[config.mk]
export PLATFORM = ihp-sg13g2
export DESIGN_NAME = m_pcpi_arbiter
export DESIGN_NICKNAME = d
export VERILOG_FILES = /design/src/rtl/m_pcpi_arbiter_pkg.sv /design/src/rtl/m_pcpi_arbiter_rr_picker.sv /design/src/rtl/m_pcpi_arbiter.sv
export SDC_FILE = /design/constraint.sdc
export NUM_CORES = 1
export LEC_CHECK = 0
export BUFFER_PORTS_ARGS = -buffer_cell sg13g2_buf_2
export CAP_MARGIN = 20
export CORE_AREA = 20 20 192 195
export DETAILED_ROUTE_END_ITERATION = 8
export DIE_AREA = 0 0 212 215
export PLACE_DENSITY = 0.77
export RECOVER_POWER = 25
export SYNTH_ARGS = -nofsm -noshare
export SYNTH_HDL_FRONTEND = slang
export SYNTH_HIERARCHICAL = 1
export SYNTH_SLANG_ARGS = --single-unit
[constraint.sdc]
create_clock -name clk -period 2.9 [get_ports clk]
set_input_delay 0.29 -clock clk [delete_from_list [all_inputs] [get_ports clk]]
set_output_delay 0.29 -clock clk [all_outputs]
set_load 0.005 [all_outputs]
[src/rtl/m_pcpi_arbiter_pkg.sv]
// Shared types and defaults for the PCPI coprocessor arbiter.
package m_pcpi_arbiter_pkg;

  typedef enum logic [1:0] {
    IDLE  = 2'd0,
    ISSUE = 2'd1,
    RESP  = 2'd2
  } arb_state_t;

  localparam int ARB_N_REQ       = 2;
  localparam int ARB_ACK_TIMEOUT = 8;

  typedef struct packed {
    logic [31:0] insn;
    logic [31:0] rs1;
    logic [31:0] rs2;
  } pcpi_op_t;

  typedef struct packed {
    logic        wr;
    logic [31:0] rd;
  } pcpi_res_t;

  // Width of an index/counter that must hold values 0..n-1 (never zero bits).
  function automatic int idx_width(input int n);
    return (n > 1) ? $clog2(n) : 1;
  endfunction

endpackage

[src/rtl/m_pcpi_arbiter_rr_picker.sv]
// Combinational round-robin picker: first eligible requester at or after rr_ptr, wrapping.
module m_pcpi_arbiter_rr_picker
  import m_pcpi_arbiter_pkg::*;
#(
  parameter int N_REQ = ARB_N_REQ,
  parameter int PTR_W = idx_width(ARB_N_REQ)
) (
  input  logic [N_REQ-1:0] eligible,
  input  logic [PTR_W-1:0] rr_ptr,
  output logic             any,
  output logic [PTR_W-1:0] gnt
);

  always_comb begin : pick
    int sum;
    any = 1'b0;
    gnt = '0;
    sum = 0;
    for (int k = 0; k < N_REQ; k++) begin
      sum = int'(rr_ptr) + k;
      if (sum >= N_REQ) begin
        sum = sum - N_REQ;
      end
      if (!any && eligible[sum[PTR_W-1:0]]) begin
        any = 1'b1;
        gnt = sum[PTR_W-1:0];
      end
    end
  end

endmodule

[src/rtl/m_pcpi_arbiter.sv]
// Shares one PCPI coprocessor between N_REQ masters: round-robin grant, latched
// operands, result routed to the winner, watchdog for instructions never acknowledged.
//
// state | meaning
// IDLE  | no transaction; grant the next eligible master if any
// ISSUE | cp_valid high with latched operands; waiting for cp_ready or watchdog abort
// RESP  | one-cycle req_ready/req_wr strobe to the granted master
module m_pcpi_arbiter
  import m_pcpi_arbiter_pkg::*;
#(
  parameter int N_REQ       = ARB_N_REQ,
  parameter int ACK_TIMEOUT = ARB_ACK_TIMEOUT
) (
  input  logic                   clk,
  input  logic                   reset,
  input  logic [N_REQ-1:0]       req_valid,
  input  logic [N_REQ-1:0][31:0] req_insn,
  input  logic [N_REQ-1:0][31:0] req_rs1,
  input  logic [N_REQ-1:0][31:0] req_rs2,
  output logic [N_REQ-1:0]       req_ready,
  output logic [N_REQ-1:0]       req_wr,
  output logic [N_REQ-1:0][31:0] req_rd,
  output logic [N_REQ-1:0]       req_wait,
  output logic                   cp_valid,
  output logic [31:0]            cp_insn,
  output logic [31:0]            cp_rs1,
  output logic [31:0]            cp_rs2,
  input  logic                   cp_ready,
  input  logic                   cp_wr,
  input  logic [31:0]            cp_rd,
  input  logic                   cp_busy
);

  localparam int PTR_W = idx_width(N_REQ);
  localparam int CNT_W = idx_width(ACK_TIMEOUT);
  localparam logic [CNT_W-1:0] CNT_LAST = CNT_W'(ACK_TIMEOUT - 1);
  localparam logic [PTR_W-1:0] PTR_LAST = PTR_W'(N_REQ - 1);

  arb_state_t       state;
  arb_state_t       state_n;
  logic [PTR_W-1:0] rr_ptr;
  logic [PTR_W-1:0] rr_next;
  logic [PTR_W-1:0] gnt;
  logic [N_REQ-1:0] blocked;
  logic [N_REQ-1:0] abort_mask;
  logic [N_REQ-1:0] eligible;
  logic [CNT_W-1:0] cnt;
  logic             acked;
  logic             acked_now;
  logic             timeout_hit;
  logic             pick_any;
  logic [PTR_W-1:0] pick_g;
  pcpi_op_t         op;
  pcpi_res_t        res;

  assign eligible  = req_valid & ~blocked;
  assign acked_now = acked | cp_busy;
  assign timeout_hit = (state == ISSUE) && !cp_ready && !acked_now && (cnt == CNT_LAST);
  assign rr_next   = (pick_g == PTR_LAST) ? '0 : pick_g + PTR_W'(1);

  m_pcpi_arbiter_rr_picker #(
    .N_REQ (N_REQ),
    .PTR_W (PTR_W)
  ) u_picker (
    .eligible (eligible),
    .rr_ptr   (rr_ptr),
    .any      (pick_any),
    .gnt      (pick_g)
  );

  always_ff @(posedge clk or posedge reset) begin
    if (reset) begin
      state <= IDLE;
    end else begin
      state <= state_n;
    end
  end

  always_comb begin
    state_n = state;
    case (state)
      IDLE: begin
        if (pick_any) begin
          state_n = ISSUE;
        end
      end
      ISSUE: begin
        if (cp_ready) begin
          state_n = RESP;
        end else if (timeout_hit) begin
          state_n = IDLE;
        end
      end
      RESP:    state_n = IDLE;
      default: state_n = IDLE;
    endcase
  end

  always_comb begin
    abort_mask = '0;
    if (timeout_hit) begin
      abort_mask[gnt] = 1'b1;
    end
  end

  // A blocked master stays blocked only while it keeps holding the aborted request.
  always_ff @(posedge clk or posedge reset) begin
    if (reset) begin
      blocked <= '0;
    end else begin
      blocked <= (blocked & req_valid) | abort_mask;
    end
  end

  always_ff @(posedge clk or posedge reset) begin
    if (reset) begin
      rr_ptr <= '0;
      gnt    <= '0;
      cnt    <= '0;
      acked  <= 1'b0;
      op     <= '0;
      res    <= '0;
    end else begin
      case (state)
        IDLE: begin
          if (pick_any) begin
            gnt      <= pick_g;
            rr_ptr   <= rr_next;
            cnt      <= '0;
            acked    <= 1'b0;
            op.insn  <= req_insn[pick_g];
            op.rs1   <= req_rs1[pick_g];
            op.rs2   <= req_rs2[pick_g];
          end
        end
        ISSUE: begin
          if (cp_busy) begin
            acked <= 1'b1;
          end
          if (cp_ready) begin
            res.rd <= cp_rd;
            res.wr <= cp_wr;
          end else if (!acked_now && !timeout_hit) begin
            cnt <= cnt + CNT_W'(1);
          end
        end
        default: ;
      endcase
    end
  end

  always_comb begin
    cp_valid  = (state == ISSUE);
    cp_insn   = op.insn;
    cp_rs1    = op.rs1;
    cp_rs2    = op.rs2;
    req_ready = '0;
    req_wr    = '0;
    for (int i = 0; i < N_REQ; i++) begin
      req_rd[i] = res.rd;
    end
    if (state == RESP) begin
      req_ready[gnt] = 1'b1;
      req_wr[gnt]    = res.wr;
    end
    // Reset gates the wait hint too, so masters see no PCPI activity while held in reset.
    req_wait = reset ? '0 : eligible;
  end

endmodule

After elaboration in Yosys (flattened, before gate mapping)
Index checks and enable logic that the tools add are counted.
{ "op_classes": {"n_div": 0, "magnitude_cmp": 7, "bitwise": 6, "n_addsub": 5, "n_eq_ne": 8, "mux": 34, "n_mul": 0, "n_shift": 0, "reduce_logical": 17} }
{ "op_table": {"columns": ["cell", "count"], "rows": [
  ["two-way mux 32 bit", 6],
  ["two-way mux 1 bit", 14],
  ["two-way mux 2 bit", 7],
  ["two-way mux 3 bit", 3],
  ["less-than comparator 1 x 2 -> 1 bit (second input constant)", 4],
  ["bitwise AND 2 bit", 3],
  ["logical AND 1 bit", 6],
  ["case mux 3 bit (2 select lines)", 1],
  ["AND reduction 2 bit", 3],
  ["logical NOT 1 bit", 4],
  ["!= test 2 x 1 -> 1 bit (second input constant)", 2],
  ["!= test 2 bit (second input constant)", 2],
  ["case mux 2 bit (2 select lines)", 1],
  ["AND reduction 4 bit", 1],
  ["adder 3 x 1 -> 3 bit (second input constant)", 1],
  ["equality test 3 bit (second input constant)", 1],
  ["!= test 3 x 1 -> 1 bit (second input constant)", 1],
  ["AND reduction 3 bit", 1],
  ["adder 1 x 1 -> 2 bit (second input constant)", 1],
  ["equality test 2 x 1 -> 1 bit (second input constant)", 1],
  ["equality test 2 bit (second input constant)", 1],
  [">= comparator 1 x 2 -> 1 bit (second input constant)", 1],
  [">= comparator 2 bit (second input constant)", 1],
  ["logical NOT 2 bit", 1],
  ["9 further kinds", 10]
]} }
{ "totals": {"inputBits": 231, "mem_bits_rw": 0, "output_inout_bits": 167, "mem_bits_ro": 0, "latchBits": 0, "regBits": 139, "word_cells": 88, "memories": 0} }

Longest topological paths before layout
Gate-level depths: netlist of the first run.
{ "logic_depth": {"ltp_word": 10, "ltp_mapped": 9, "depth_no_buf": 6} }

Hierarchy
The synthesis of the first run kept the hierarchy.
{ "by_module_without_submodules": {"columns": ["mod", "cells_each", "area_each_um2", "seq_area_each_um2", "n_inst"], "rows": [
  ["m_pcpi_arbiter", 716, 12160.1, 6809.4, 1],
  ["m_pcpi_arbiter_rr_picker", 3, 27.2, 0.0, 1]
]} }

Least setup slack after synthesis of the first run
Ideal clock, no wire load.
{ "synth_timing": {"path_kind": "input-to-output", "from": "input port reset", "to": "output port req_wait[0]", "t_arrival_ns": 2.628, "slack_ns": -0.018, "n_path_buf": 0, "path_stages": 2, "required_time_ns": 2.610, "cell_sequence": "inv_1 > and2_1"} }
{ "synth_via": {"elab_chain_len": 1} }
{ "synth_lines": {"columns": ["item", "line_no", "text"], "rows": [
  ["start: declaration", "m_pcpi_arbiter.sv:15", "input logic reset,"],
  ["two-way mux 2 bit", "m_pcpi_arbiter.sv:167", "req_wait = reset ? '0 : eligible;"],
  ["end: declaration", "m_pcpi_arbiter.sv:23", "output logic [N_REQ-1:0] req_wait,"]
]} }
No other way between the ends.

Worst setup path after layout of the first run
{ "layout_timing": {"from": "register blocked[1]", "to": "register op (netlist bit cp_rs1[18])"} }
{ "layout_via": {"elab_chain_len": 10, "elab_cells_between_ends": 15, "cone_classes": "mux: 10; bitwise: 2; reduce/logical: 3"} }
{ "layout_lines": {"columns": ["item", "line_no", "text"], "rows": [
  ["start: declaration", "m_pcpi_arbiter.sv:44", "logic [N_REQ-1:0] blocked;"],
  ["start signal: assignment", "m_pcpi_arbiter.sv:111", "blocked <= (blocked & req_valid) | abort_mask;"],
  ["inverter 2 bit *", "m_pcpi_arbiter.sv:56", "assign eligible = req_valid & ~blocked;"],
  ["bitwise AND 2 bit *", "m_pcpi_arbiter.sv:56", null],
  ["net eligible[1]", "m_pcpi_arbiter.sv:46", "logic [N_REQ-1:0] eligible;"],
  ["two-way mux 1 bit (implied by the code) (2 in a row)", "m_pcpi_arbiter_rr_picker.sv:24", "if (!any && eligible[sum[PTR_W-1:0]]) begin"],
  ["two-way mux 1 bit", "m_pcpi_arbiter_rr_picker.sv:24", null],
  ["logical NOT 1 bit", "m_pcpi_arbiter_rr_picker.sv:24", null],
  ["logical AND 1 bit", "m_pcpi_arbiter_rr_picker.sv:24", null],
  ["two-way mux 1 bit *", "m_pcpi_arbiter_rr_picker.sv:24", null],
  ["net pick_g", "m_pcpi_arbiter.sv:52", "logic [PTR_W-1:0] pick_g;"],
  ["two-way mux 32 bit (implied by the code) * (2 in a row)", "m_pcpi_arbiter.sv:132", "op.rs1 <= req_rs1[pick_g];"],
  ["end: declaration", "m_pcpi_arbiter.sv:53", "pcpi_op_t op;"]
]} }
Mark *: on every way through the listed nets, which the timed path passes. The rest lies on a longest branch. The select of a mux whose other input is x is not followed.
A chain may end at the register's enable or synchronous reset.

==> results.sh, run 1 <==
export IMPL_gpl_final_weighted_congestion=0.630
export IMPL_placeableCoreArea_um2=29200
export IMPL_drt_iter0_drc=256
export IMPL_required_time_of_the_critical_path_ns=3.15
export IMPL_hold_slack_ns=0.0886
export IMPL_status="finished with violations"
export IMPL_clk_path_buf_depth=3
export IMPL_fraction_of_the_mapped_netlist_area_in_simple_logic_gates_pct=15.2
export IMPL_buffer_ports_inserted=397
export IMPL_power_internal_mw=6.55
export IMPL_cellPowerDensity_nw_per_um2=511
export IMPL_hold_viol=0
export IMPL_drv_fanout=1
export IMPL_crit_path_max_fanout=8
export IMPL_cts_hold_buffers=0
export IMPL_setup_viol_count_final=0
export IMPL_combinational_family_with_the_most_area_after_synthesis="simple AND/OR/NAND/NOR gates"
export IMPL_portion_of_total_power_attributed_to_sequential_cells_pct=48.0
export IMPL_grt_pass1_wl_um=47900
export IMPL_post_cts_setup_buffers=0
export IMPL_route_vias_total=6108
export IMPL_clk_pin_slew_ns=0.02
export IMPL_netlist_top_cells_count="sg13g2_dfrbpq_1, sg13g2_nand2_1, sg13g2_o21ai_1"
export IMPL_syn_area_um2=12200
export IMPL_synth_top_flop_cell="sg13g2_dfrbpq_1"
export IMPL_std_cell_rows=45
export IMPL_timing_max_transition_violations_final=0
export IMPL_yosys_top_cells_area="sg13g2_dfrbpq_1, sg13g2_o21ai_1, sg13g2_nor2b_1"
export IMPL_irDropWorstVdd_uv=5970
export IMPL_clock_fmax_mhz=634
export IMPL_final_period_utilization_pct=54.4
export IMPL_clkLatencyLatePin_ns=0.38
export IMPL_power_leakage_nw=903
export IMPL_dr_pass1_iters=4
export IMPL_post_synth_top_area_fraction_pct=55.9
export IMPL_timing_final_ws_setup_ns=1.32
export IMPL_timing_max_slew_rel_slack_pct=89.5
export IMPL_failed_checks="fanout limit"
export IMPL_seq_area_frac_synth_pct=55.9
export IMPL_yosys_cell_types_count=23
export IMPL_wl_metal2_um=16600
export IMPL_maximum_number_of_pins_on_one_net_before_global_route_repair=17
export IMPL_timing_hold_worst_class="in2reg"
export IMPL_cp_cell_sequence="nor2b_1 > and2_1 > buf_1 > buf_4 > buf_1 > buf_1 > nor2b_1 > a21oi_1 > o21ai_1"
export IMPL_metal4WireLength_um=251
export IMPL_syn_instance_count=719
export IMPL_comb_power_share_pct=25.1
export IMPL_dr_wl_metal3_um=16400
export IMPL_routed_wire_length_per_instance_um=28.8
export IMPL_cpMostUsedCell="sg13g2_buf_1"
export IMPL_setup_worst_path_start_class="register"
export IMPL_grt_antenna_before_repair=0
export IMPL_yosys_warnings=4
export IMPL_wp_data_arrival_ns=1.82
export IMPL_setup_repair_after_global_routing_missed_its_margin="no"
export IMPL_criticalPathCategory="reg2reg"
export IMPL_n_fill_cell=1562
export IMPL_cts_tree="built"
export IMPL_die_w_um=212
export IMPL_layout_nets=1377
export IMPL_ctsHtreeMaxLevel=5
export IMPL_syn_to_final_growth_pct=39.3
export IMPL_ant_nets=0
export IMPL_period_minus_slack_ns=1.58
export IMPL_viasPerCell=5.29
export IMPL_tap_cell_count=0
export IMPL_seqCellArea_um2=6810
export IMPL_critPathCaptureType="register"
export IMPL_power_mw=8.68
export IMPL_p_clk_share_pct=26.9
export IMPL_maxCapViolations=0
export IMPL_synth_area_per_cell_um2=17.0
export IMPL_final_util_pct=58.1
export IMPL_cts_sink_count=139
export IMPL_initial_utilization_pct=41.7
export IMPL_die_h_um=215
export IMPL_worst_pin_slew_ns=0.263
export IMPL_area_enclosed_by_the_die_boundary_um2=45600
export IMPL_synth_xor_area_share_pct=0
export IMPL_remaining_routing_drc_violations=0
export IMPL_synth_ff_latch_count=139
export IMPL_drt_total_wl_um=33200
export IMPL_root_buffer="sg13g2_buf_8"
export IMPL_fin_tns_setup_ns=0
export IMPL_synth_fp_nets=950
export IMPL_num_antenna_cells=0
export IMPL_synth_area_leader_cell="sg13g2_dfrbpq_1"
export IMPL_share_of_cell_area_taken_by_muxes_after_synthesis_pct=5.24
export IMPL_p_switching_mw=2.13
export IMPL_skew_ns=0.0185
export IMPL_synth_compound_gate_area_share_pct=15.2
export IMPL_power_switching_fraction_pct=24.5
export IMPL_cts_inserted_buffers=49
export IMPL_groute_usage_overall_pct=9.52
export IMPL_crit_family="buffers and inverters"
export IMPL_delay_of_the_slowest_critical_path_stage_ns=0.24
export IMPL_dp_slack_ns=1.12
export IMPL_hpwlAfterDp_um=27700
export IMPL_multi_input_gate_area_um2=4340
export IMPL_yosysMostFrequentCell="sg13g2_dfrbpq_1"
export IMPL_postCtsResizedCells=0
export IMPL_gr_total_overflow=0
export IMPL_worstPathBufferInverterCount=4
export IMPL_total_i_o_pin_count=398
export IMPL_crit_slowest_cell="sg13g2_buf_1"
export IMPL_fraction_of_final_layout_cells_with_drive_strength_greater_than_1_pct=36.9
export IMPL_grt_pass1_vias=6526
==> cell usage in the layout, fill, tap and decap left out, drive strengths merged <==
master,n
buf,538
dfrbpq,139
nand2,103
o21ai,102
nor2b,99
a21oi,98
mux2,35
inv,18
and2,8
nand2b,4
nand4,2
a21o,2
nor4,1
nor2,1
nand3,1
nor3,1
a22oi,1
nand3b,1
or2,1
==> sequential cells by signal (all words and copies together), names as in the netlist <==
name and count:
cp_insn 32, cp_rs1 32, cp_rs2 32, req_rd 32
cnt 3, blocked 2, state 2, acked 1
gnt 1, res 1, rr_ptr 1
==> power groups by stage <==
stage               combinational, mW  sequential, mW  clock (mW)
floorplan                        1.23            4.11           0
global placement                 2.18            4.16           0
detailed placement               2.23            4.18           0
CTS                              2.23            4.17        2.36
global route                     2.41            4.24        2.48
finish                           2.18            4.16        2.34
==> worst paths after layout <==
path,startpoint,to,slack (ns),cells after the start
min reg2reg,cp_rs1[11]$_DFFE_PP0P_,cp_rs1[11]$_DFFE_PP0P_,0.28,2
max reg2reg,blocked[1]$_DFF_PP0_,cp_rs1[18]$_DFFE_PP0P_,1.32,9
max in group asynchronous,reset,cp_rs2[15]$_DFFE_PP0P_,1.81,5
max,blocked[1]$_DFF_PP0_,cp_rs1[18]$_DFFE_PP0P_,1.32,9
min in group asynchronous,reset,cp_rs1[23]$_DFFE_PP0P_,0.45,3
min,req_valid[1],blocked[1]$_DFF_PP0_,0.09,3
==> cells by family (layout without fill, tap and decap cells) <==
kind of cell	after synthesis	after routing
buffers and inverters	120	556
AOI/OAI and AO/OA	203	203
muxes	35	35
DFF	139	139
and+or+nand+nor	222	222
==> worst register-to-register path: stages (launching register included) <==
cell	delay, ns
sg13g2_dfrbpq_1	0.17
sg13g2_nor2b_1	0.11
sg13g2_and2_1	0.22
sg13g2_buf_1	0.24
sg13g2_buf_4	0.18
sg13g2_buf_1	0.14
sg13g2_buf_1	0.18
sg13g2_nor2b_1	0.07
sg13g2_a21oi_1	0.07
sg13g2_o21ai_1	0.06
==> routing by layer <==
metal | global-route usage [%] | up-vias | share of wire (%)
Metal2 | 21.9 | 2739 | 50
Metal4 | 0 | 0 | 0.76
Metal3 | 16.8 | 56 | 49
Metal1 | - | 3313 | -
Metal5 | 0 | - | 0
==> area by class of cell <==
cell class	count	area share, %
Clock buffer	49	8.86
Clock inverter	11	0.353
Inverter	7	0.224
Multi-Input combinational cell	460	25.6
Sequential cell	139	40.1
Timing Repair Buffer	489	24.9
==> metrics by stage <==
stage / cell area, um^2 / std cells
3_5_place_dp: 15500 / 1095
5_1_grt: 17000 / 1155
2_1_floorplan: 12200 / 719
4_1_cts: 17000 / 1155
6_report: 17000 / 1155
3_3_place_gp: 15500 / 1095
No activity file was read; power rests on OpenSTA's default activity.
==> run 2, diff against run 1 <==
clock period = 1.4 ns   (was 2.9 ns; I/O delays follow)
==> results.sh, run 2 (synthesis gave the netlist of run 1 again) <==
export IMPL_std_cell_rows=45
export IMPL_layout_nets=1485
export IMPL_cellPowerDensity_nw_per_um2=991
export IMPL_groute_usage_overall_pct=10.5
export IMPL_multi_input_gate_area_um2=4340
export IMPL_cp_cell_sequence="dlygate4sd3_1 > buf_2 > nor2b_1 > nand2b_1 > and2_1 > buf_8 > buf_2 > buf_1 > nor2b_1 > a21oi_1 > o21ai_1"
export IMPL_metal4WireLength_um=1150
export IMPL_die_h_um=215
export IMPL_cts_tree="built"
export IMPL_criticalPathCategory="in2reg"
export IMPL_buffer_ports_inserted=397
export IMPL_wl_metal2_um=18900
export IMPL_power_switching_fraction_pct=25.1
export IMPL_final_util_pct=64.3
export IMPL_worstPathBufferInverterCount=5
export IMPL_fraction_of_final_layout_cells_with_drive_strength_greater_than_1_pct=37.9
export IMPL_detailed_place_area_um2=15800
export IMPL_hold_viol=0
export IMPL_critPathCaptureType="register"
export IMPL_clk_pin_slew_ns=0.03
export IMPL_setup_worst_path_start_class="primary input"
export IMPL_ctsHtreeMaxLevel=5
export IMPL_setup_viol_count_final=0
export IMPL_tap_cell_count=0
export IMPL_root_buffer="sg13g2_buf_8"
export IMPL_dr_wl_metal3_um=17200
export IMPL_grt_pass1_wl_um=52700
export IMPL_routed_wire_length_per_instance_um=29.5
export IMPL_drt_total_wl_um=37200
export IMPL_skew_ns=0.00736
export IMPL_drt_iter0_drc=311
export IMPL_fin_tns_setup_ns=0
export IMPL_ant_nets=0
export IMPL_gpl_final_weighted_congestion=0.633
export IMPL_initial_utilization_pct=41.7
export IMPL_area_enclosed_by_the_die_boundary_um2=45600
export IMPL_grt_antenna_before_repair=0
export IMPL_timing_final_ws_setup_ns=0.100
export IMPL_clock_fmax_mhz=770
export IMPL_remaining_routing_drc_violations=0
export IMPL_failed_checks="fanout limit"
export IMPL_drv_fanout=1
export IMPL_comb_power_share_pct=27.2
export IMPL_irDropWorstVdd_uv=16500
export IMPL_p_switching_mw=4.68
export IMPL_setup_repair_after_global_routing_missed_its_margin="no"
export IMPL_worst_pin_slew_ns=0.323
export IMPL_crit_path_max_fanout=8
export IMPL_power_mw=18.6
export IMPL_gr_total_overflow=0
export IMPL_delay_of_the_slowest_critical_path_stage_ns=0.36
export IMPL_route_vias_total=6752
export IMPL_layout_common_cells="sg13g2_buf_2, sg13g2_dfrbpq_1, sg13g2_nand2_1, sg13g2_o21ai_1, sg13g2_nor2b_1"
export IMPL_power_leakage_nw=845
export IMPL_grt_pass1_vias=6956
export IMPL_hpwlAfterDp_um=28100
export IMPL_wp_data_arrival_ns=1.52
export IMPL_placeableCoreArea_um2=29200
export IMPL_p_clk_share_pct=26.2
export IMPL_portion_of_total_power_attributed_to_sequential_cells_pct=46.6
export IMPL_maximum_number_of_pins_on_one_net_before_global_route_repair=17
export IMPL_final_cell_area_um2=18800
export IMPL_required_time_of_the_critical_path_ns=1.62
export IMPL_layout_commonest_cell="sg13g2_buf_2"
export IMPL_dr_pass1_iters=4
export IMPL_syn_to_final_growth_pct=54.1
export IMPL_clkLatencyLatePin_ns=0.36
export IMPL_period_minus_slack_ns=1.30
export IMPL_maxCapViolations=0
export IMPL_timing_max_transition_violations_final=0
export IMPL_num_antenna_cells=0
export IMPL_timing_max_slew_rel_slack_pct=87.1
export IMPL_dp_slack_ns=0.0629
export IMPL_timing_hold_worst_class="in2reg"
export IMPL_seqCellArea_um2=6810
export IMPL_n_fill_cell=1358
export IMPL_final_period_utilization_pct=92.8
export IMPL_cts_inserted_buffers=49
export IMPL_viasPerCell=5.35
export IMPL_clk_path_buf_depth=3
export IMPL_power_internal_mw=13.9
export IMPL_crit_family="buffers and inverters"
export IMPL_status="finished with violations"
export IMPL_crit_slowest_cell="sg13g2_dlygate4sd3_1"
export IMPL_total_i_o_pin_count=398
export IMPL_die_w_um=212
export IMPL_cts_sink_count=139
## run 2: layout make-up
type	instances	share of cell area [%]
Sequential cell	139	36.3
Timing Repair Buffer	597	32.1
Multi-Input combinational cell	460	23.1
Clock buffer	49	8.01
Clock inverter	11	0.319
Inverter	7	0.203
## run 2: timing repair
item                                   4_1_cts  5_1_grt
gates resized for setup                      0        2
setup endpoints to repair                    0        9
setup buffers                                0        1
endpoints found under the hold margin       88        0
hold buffers                                88        0
## run 2: routing by layer
metal,vias up,part of all wire [%],global-route usage (%)
Metal1,3522,-,-
Metal2,3061,51,25.5
Metal3,169,46,17.0
Metal4,0,3.1,0.376
Metal5,-,0,0
## run 2: path summary, 6_finish.rpt
kind	start	to	slack, ns	cells after the start
worst max-delay path	req_valid[0]	cp_rs2[2]$_DFFE_PP0P_	0.10	11
worst min-delay path	req_insn[53]	cp_insn[21]$_DFFE_PP0P_	0.02	3
worst max register to register	blocked[0]$_DFF_PP0_	cp_rs2[2]$_DFFE_PP0P_	0.17	9
worst min register to register	cp_rs1[18]$_DFFE_PP0P_	cp_rs1[18]$_DFFE_PP0P_	0.28	2
max in group asynchronous	reset	cp_rs1[3]$_DFFE_PP0P_	0.64	4
min in group asynchronous	reset	cp_rs2[8]$_DFFE_PP0P_	0.42	3
## run 2: worst reg2reg max path, stage by stage (launching register included)
cell and delay, ns:
sg13g2_dfrbpq_1 0.18, sg13g2_nor2b_1 0.10, sg13g2_nand2b_1 0.07, sg13g2_and2_1 0.12, sg13g2_buf_8 0.10, sg13g2_buf_2 0.12
sg13g2_buf_1 0.13, sg13g2_nor2b_1 0.09, sg13g2_a21oi_1 0.06, sg13g2_o21ai_1 0.12
## run 2: power by group through the flow
stage               registers, mW  logic (mW)  clock network (mW)
global route                 8.82        5.52                5.13
CTS                          8.65        5.01                4.89
finish                       8.67        5.06                4.88
global placement             8.62        4.73                   0
floorplan                    8.50        2.55                   0
detailed placement           8.66        4.85                   0
## run 2: through the flow
stage                     hold WS, ns  cells
after floorplan                 0.236    719
after global placement          0.269   1113
after detailed placement        0.275   1114
after CTS                    0.000472   1262
after global routing          0.00309   1263
final                          0.0161   1263
==> run 3, diff against run 2 <==
ABC_AREA = 1   (was unset)
CORE_AREA = 20 20 189 192   (was 20 20 192 195)
DIE_AREA = 0 0 209 212   (was 0 0 212 215)
PLACE_DENSITY = 0.78   (was 0.77)
==> results.sh, run 3 <==
export IMPL_status="finished with violations"
export IMPL_failed_checks="fanout limit"
export IMPL_grt_pass1_wl_um=68900
export IMPL_dr_pass1_iters=5
export IMPL_yosysMostFrequentCell="sg13g2_nand2_1"
export IMPL_skew_ns=0.00997
export IMPL_clkLatencyLatePin_ns=0.37
export IMPL_layout_common_cells="sg13g2_buf_2, sg13g2_nand2_1, sg13g2_dlygate4sd3_1"
export IMPL_netlist_top_cells_count="sg13g2_nand2_1, sg13g2_dfrbpq_1, sg13g2_nand3_1"
export IMPL_total_i_o_pin_count=398
export IMPL_ctsHtreeMaxLevel=5
export IMPL_maximum_number_of_pins_on_one_net_before_global_route_repair=17
export IMPL_hpwlAfterDp_um=30000
export IMPL_cp_cell_sequence="nor2_1 > nand2b_1 > nand3b_1 > buf_4 > buf_4 > buf_1 > buf_1 > nand2_1 > nand3_1"
export IMPL_final_period_utilization_pct=95.8
export IMPL_groute_usage_overall_pct=14.2
export IMPL_synth_compound_gate_area_share_pct=3.06
export IMPL_worstHoldPathCells=3
export IMPL_die_w_um=209
export IMPL_timing_max_slew_rel_slack_pct=89.5
export IMPL_fraction_of_the_mapped_netlist_area_in_simple_logic_gates_pct=24.0
export IMPL_drv_fanout=1
export IMPL_p_switching_mw=5.17
export IMPL_criticalPathCategory="reg2reg"
export IMPL_route_vias_total=8078
export IMPL_syn_area_um2=11800
export IMPL_routed_wire_length_per_instance_um=34.8
export IMPL_hold_viol=0
export IMPL_layout_commonest_cell="sg13g2_buf_2"
export IMPL_grt_antenna_before_repair=0
export IMPL_tap_cell_count=0
export IMPL_clk_pin_slew_ns=0.03
export IMPL_timing_hold_worst_class="in2reg"
export IMPL_synth_ff_latch_count=139
export IMPL_combinational_family_with_the_most_area_after_synthesis="simple AND/OR/NAND/NOR gates"
export IMPL_setup_worst_path_start_class="register"
export IMPL_grt_pass1_vias=8047
export IMPL_syn_instance_count=703
export IMPL_synth_top_flop_cell="sg13g2_dfrbpq_1"
export IMPL_worstReg2RegEnd="cp_rs1[25]$_DFFE_PP0P_"
export IMPL_buffer_ports_inserted=397
export IMPL_cts_tree="built"
export IMPL_ff2ff_path_depth=9
export IMPL_clock_fmax_mhz=746
export IMPL_power_switching_fraction_pct=26.6
export IMPL_cts_inserted_buffers=49
export IMPL_crit_slowest_cell="sg13g2_dfrbpq_1"
export IMPL_drt_total_wl_um=48100
export IMPL_yosys_cell_types_count=25
export IMPL_worst_pin_slew_ns=0.264
export IMPL_share_of_cell_area_taken_by_muxes_after_synthesis_pct=5.06
export IMPL_critPathCaptureType="register"
export IMPL_fraction_of_final_layout_cells_with_drive_strength_greater_than_1_pct=35.1
export IMPL_area_enclosed_by_the_die_boundary_um2=44300
export IMPL_drt_iter0_drc=744
export IMPL_irDropWorstVdd_uv=18000
export IMPL_timing_hold_worst_start="req_rs2[45]"
export IMPL_synth_fp_nets=934
export IMPL_timing_final_ws_setup_ns=0.0590
export IMPL_die_h_um=212
export IMPL_placeableCoreArea_um2=28000
export IMPL_reg2reg_setup_slack_ns=0.06
export IMPL_num_antenna_cells=0
export IMPL_synth_area_leader_cell="sg13g2_dfrbpq_1"
export IMPL_seq_area_frac_synth_pct=57.5
export IMPL_wp_data_arrival_ns=1.56
export IMPL_dp_slack_ns=-0.0150
export IMPL_layout_nets=1605
export IMPL_ant_nets=0
export IMPL_std_cell_rows=44
export IMPL_cts_sink_count=139
export IMPL_clk_path_buf_depth=3
export IMPL_gpl_final_weighted_congestion=0.608
export IMPL_gr_total_overflow=0
export IMPL_maxCapViolations=0
export IMPL_remaining_routing_drc_violations=0
export IMPL_portion_of_total_power_attributed_to_sequential_cells_pct=45.4
export IMPL_post_synth_top_area_fraction_pct=57.5
export IMPL_required_time_of_the_critical_path_ns=1.62
export IMPL_synth_xor_area_share_pct=0
export IMPL_crit_path_max_fanout=8
export IMPL_timing_rr_start="blocked[0]$_DFF_PP0_"
export IMPL_synth_area_per_cell_um2=16.8
export IMPL_power_internal_mw=14.3
export IMPL_period_minus_slack_ns=1.34
export IMPL_setup_viol_count_final=0
export IMPL_syn_to_final_growth_pct=73.6
export IMPL_yosys_top_cells_area="sg13g2_dfrbpq_1, sg13g2_nand2_1, sg13g2_nand3_1"
export IMPL_initial_utilization_pct=42.3
export IMPL_cellPowerDensity_nw_per_um2=947
export IMPL_n_fill_cell=1094
export IMPL_power_mw=19.5
export IMPL_delay_of_the_slowest_critical_path_stage_ns=0.19
export IMPL_power_leakage_nw=710
export IMPL_yosys_warnings=4
export IMPL_comb_power_share_pct=28.9
export IMPL_timing_max_transition_violations_final=0
export IMPL_p_clk_share_pct=25.7
export IMPL_viasPerCell=5.84
export IMPL_root_buffer="sg13g2_buf_8"
export IMPL_hold_path_end="cp_rs2[13]$_DFFE_PP0P_"
==> run 3: cell families (layout without fill, tap and decap cells) <==
family / Yosys count / in the layout
mux: 33 / 33
flops: 139 / 139
compound gates: 36 / 36
simple gates: 364 / 364
buf+inv: 131 / 811
==> run 3: worst max-delay path by stage <==
stage | start | endpoint | slack [ns] | cells past startpoint
final | blocked[0]$_DFF_PP0_ | cp_rs1[25]$_DFFE_PP0P_ | 0.06 | 9
after global routing | blocked[0]$_DFF_PP0_ | cp_rs1[12]$_DFFE_PP0P_ | -0.04 | 9
after CTS | blocked[0]$_DFF_PP0_ | cp_rs1[13]$_DFFE_PP0P_ | 0.04 | 8
after detailed placement | req_valid[1] | cp_rs1[13]$_DFFE_PP0P_ | -0.02 | 11
after global placement | req_valid[0] | cp_rs1[13]$_DFFE_PP0P_ | 0.06 | 10
after floorplan | blocked[1]$_DFF_PP0_ | cp_rs1[10]$_DFFE_PP0P_ | 0.36 | 11
==> run 3: layout make-up <==
cell class                 instances  area (um^2)  share of cell area [%]
clock buffer                      49         1500                    7.32
clock inverter                    11         59.9                   0.291
inverter                          30          180                   0.874
multi-input combinational        433         3800                    18.5
sequential                       139         6810                    33.1
timing repair buffer             721         8200                    39.9
==> run 3: critical path: cells and delay by family, from the launching register on <==
family | cells | cell delay, ns
buffers and inverters | 4 | 0.53
flip-flops | 1 | 0.19
AND/OR/NAND/NOR | 5 | 0.49
==> run 3: power by group through the flow <==
stage	registers, mW	logic (mW)	clock network [mW]
after floorplan	8.58	2.65	0
after global placement	8.72	4.81	0
after detailed placement	8.76	4.92	0
after CTS	8.74	5.36	4.90
after global routing	8.98	6.09	5.19
final	8.84	5.64	5.00
==> run 3: metrics by stage <==
step	TNS (ns)	util, %	instances	area [um^2]	hold slack [ns]
finish	0	73.4	1383	20600	0.0180
floorplan	0	-	703	11800	0.250
global route	-0.250	73.4	1383	20600	0.00174
detailed placement	-0.0154	54.6	1097	15300	0.290
global placement	0	54.6	1097	15300	0.288
CTS	0	73.3	1382	20500	0.00363
==> run 3: per-layer routing <==
layer / wire length, um / vias to the layer above / global-route usage (%)
Metal1: - / 3675 / -
Metal2: 26200 / 3874 / 40.1
Metal3: 16900 / 520 / 17.6
Metal4: 4940 / 9 / 2.30
Metal5: 71 / - / 0
==> run 3: repair_timing <==
item	in CTS	in global routing
gates resized for setup	0	4
hold buffers	225	0
endpoints found under the setup margin	0	44
endpoints found under the hold margin	130	0
setup buffers	0	1
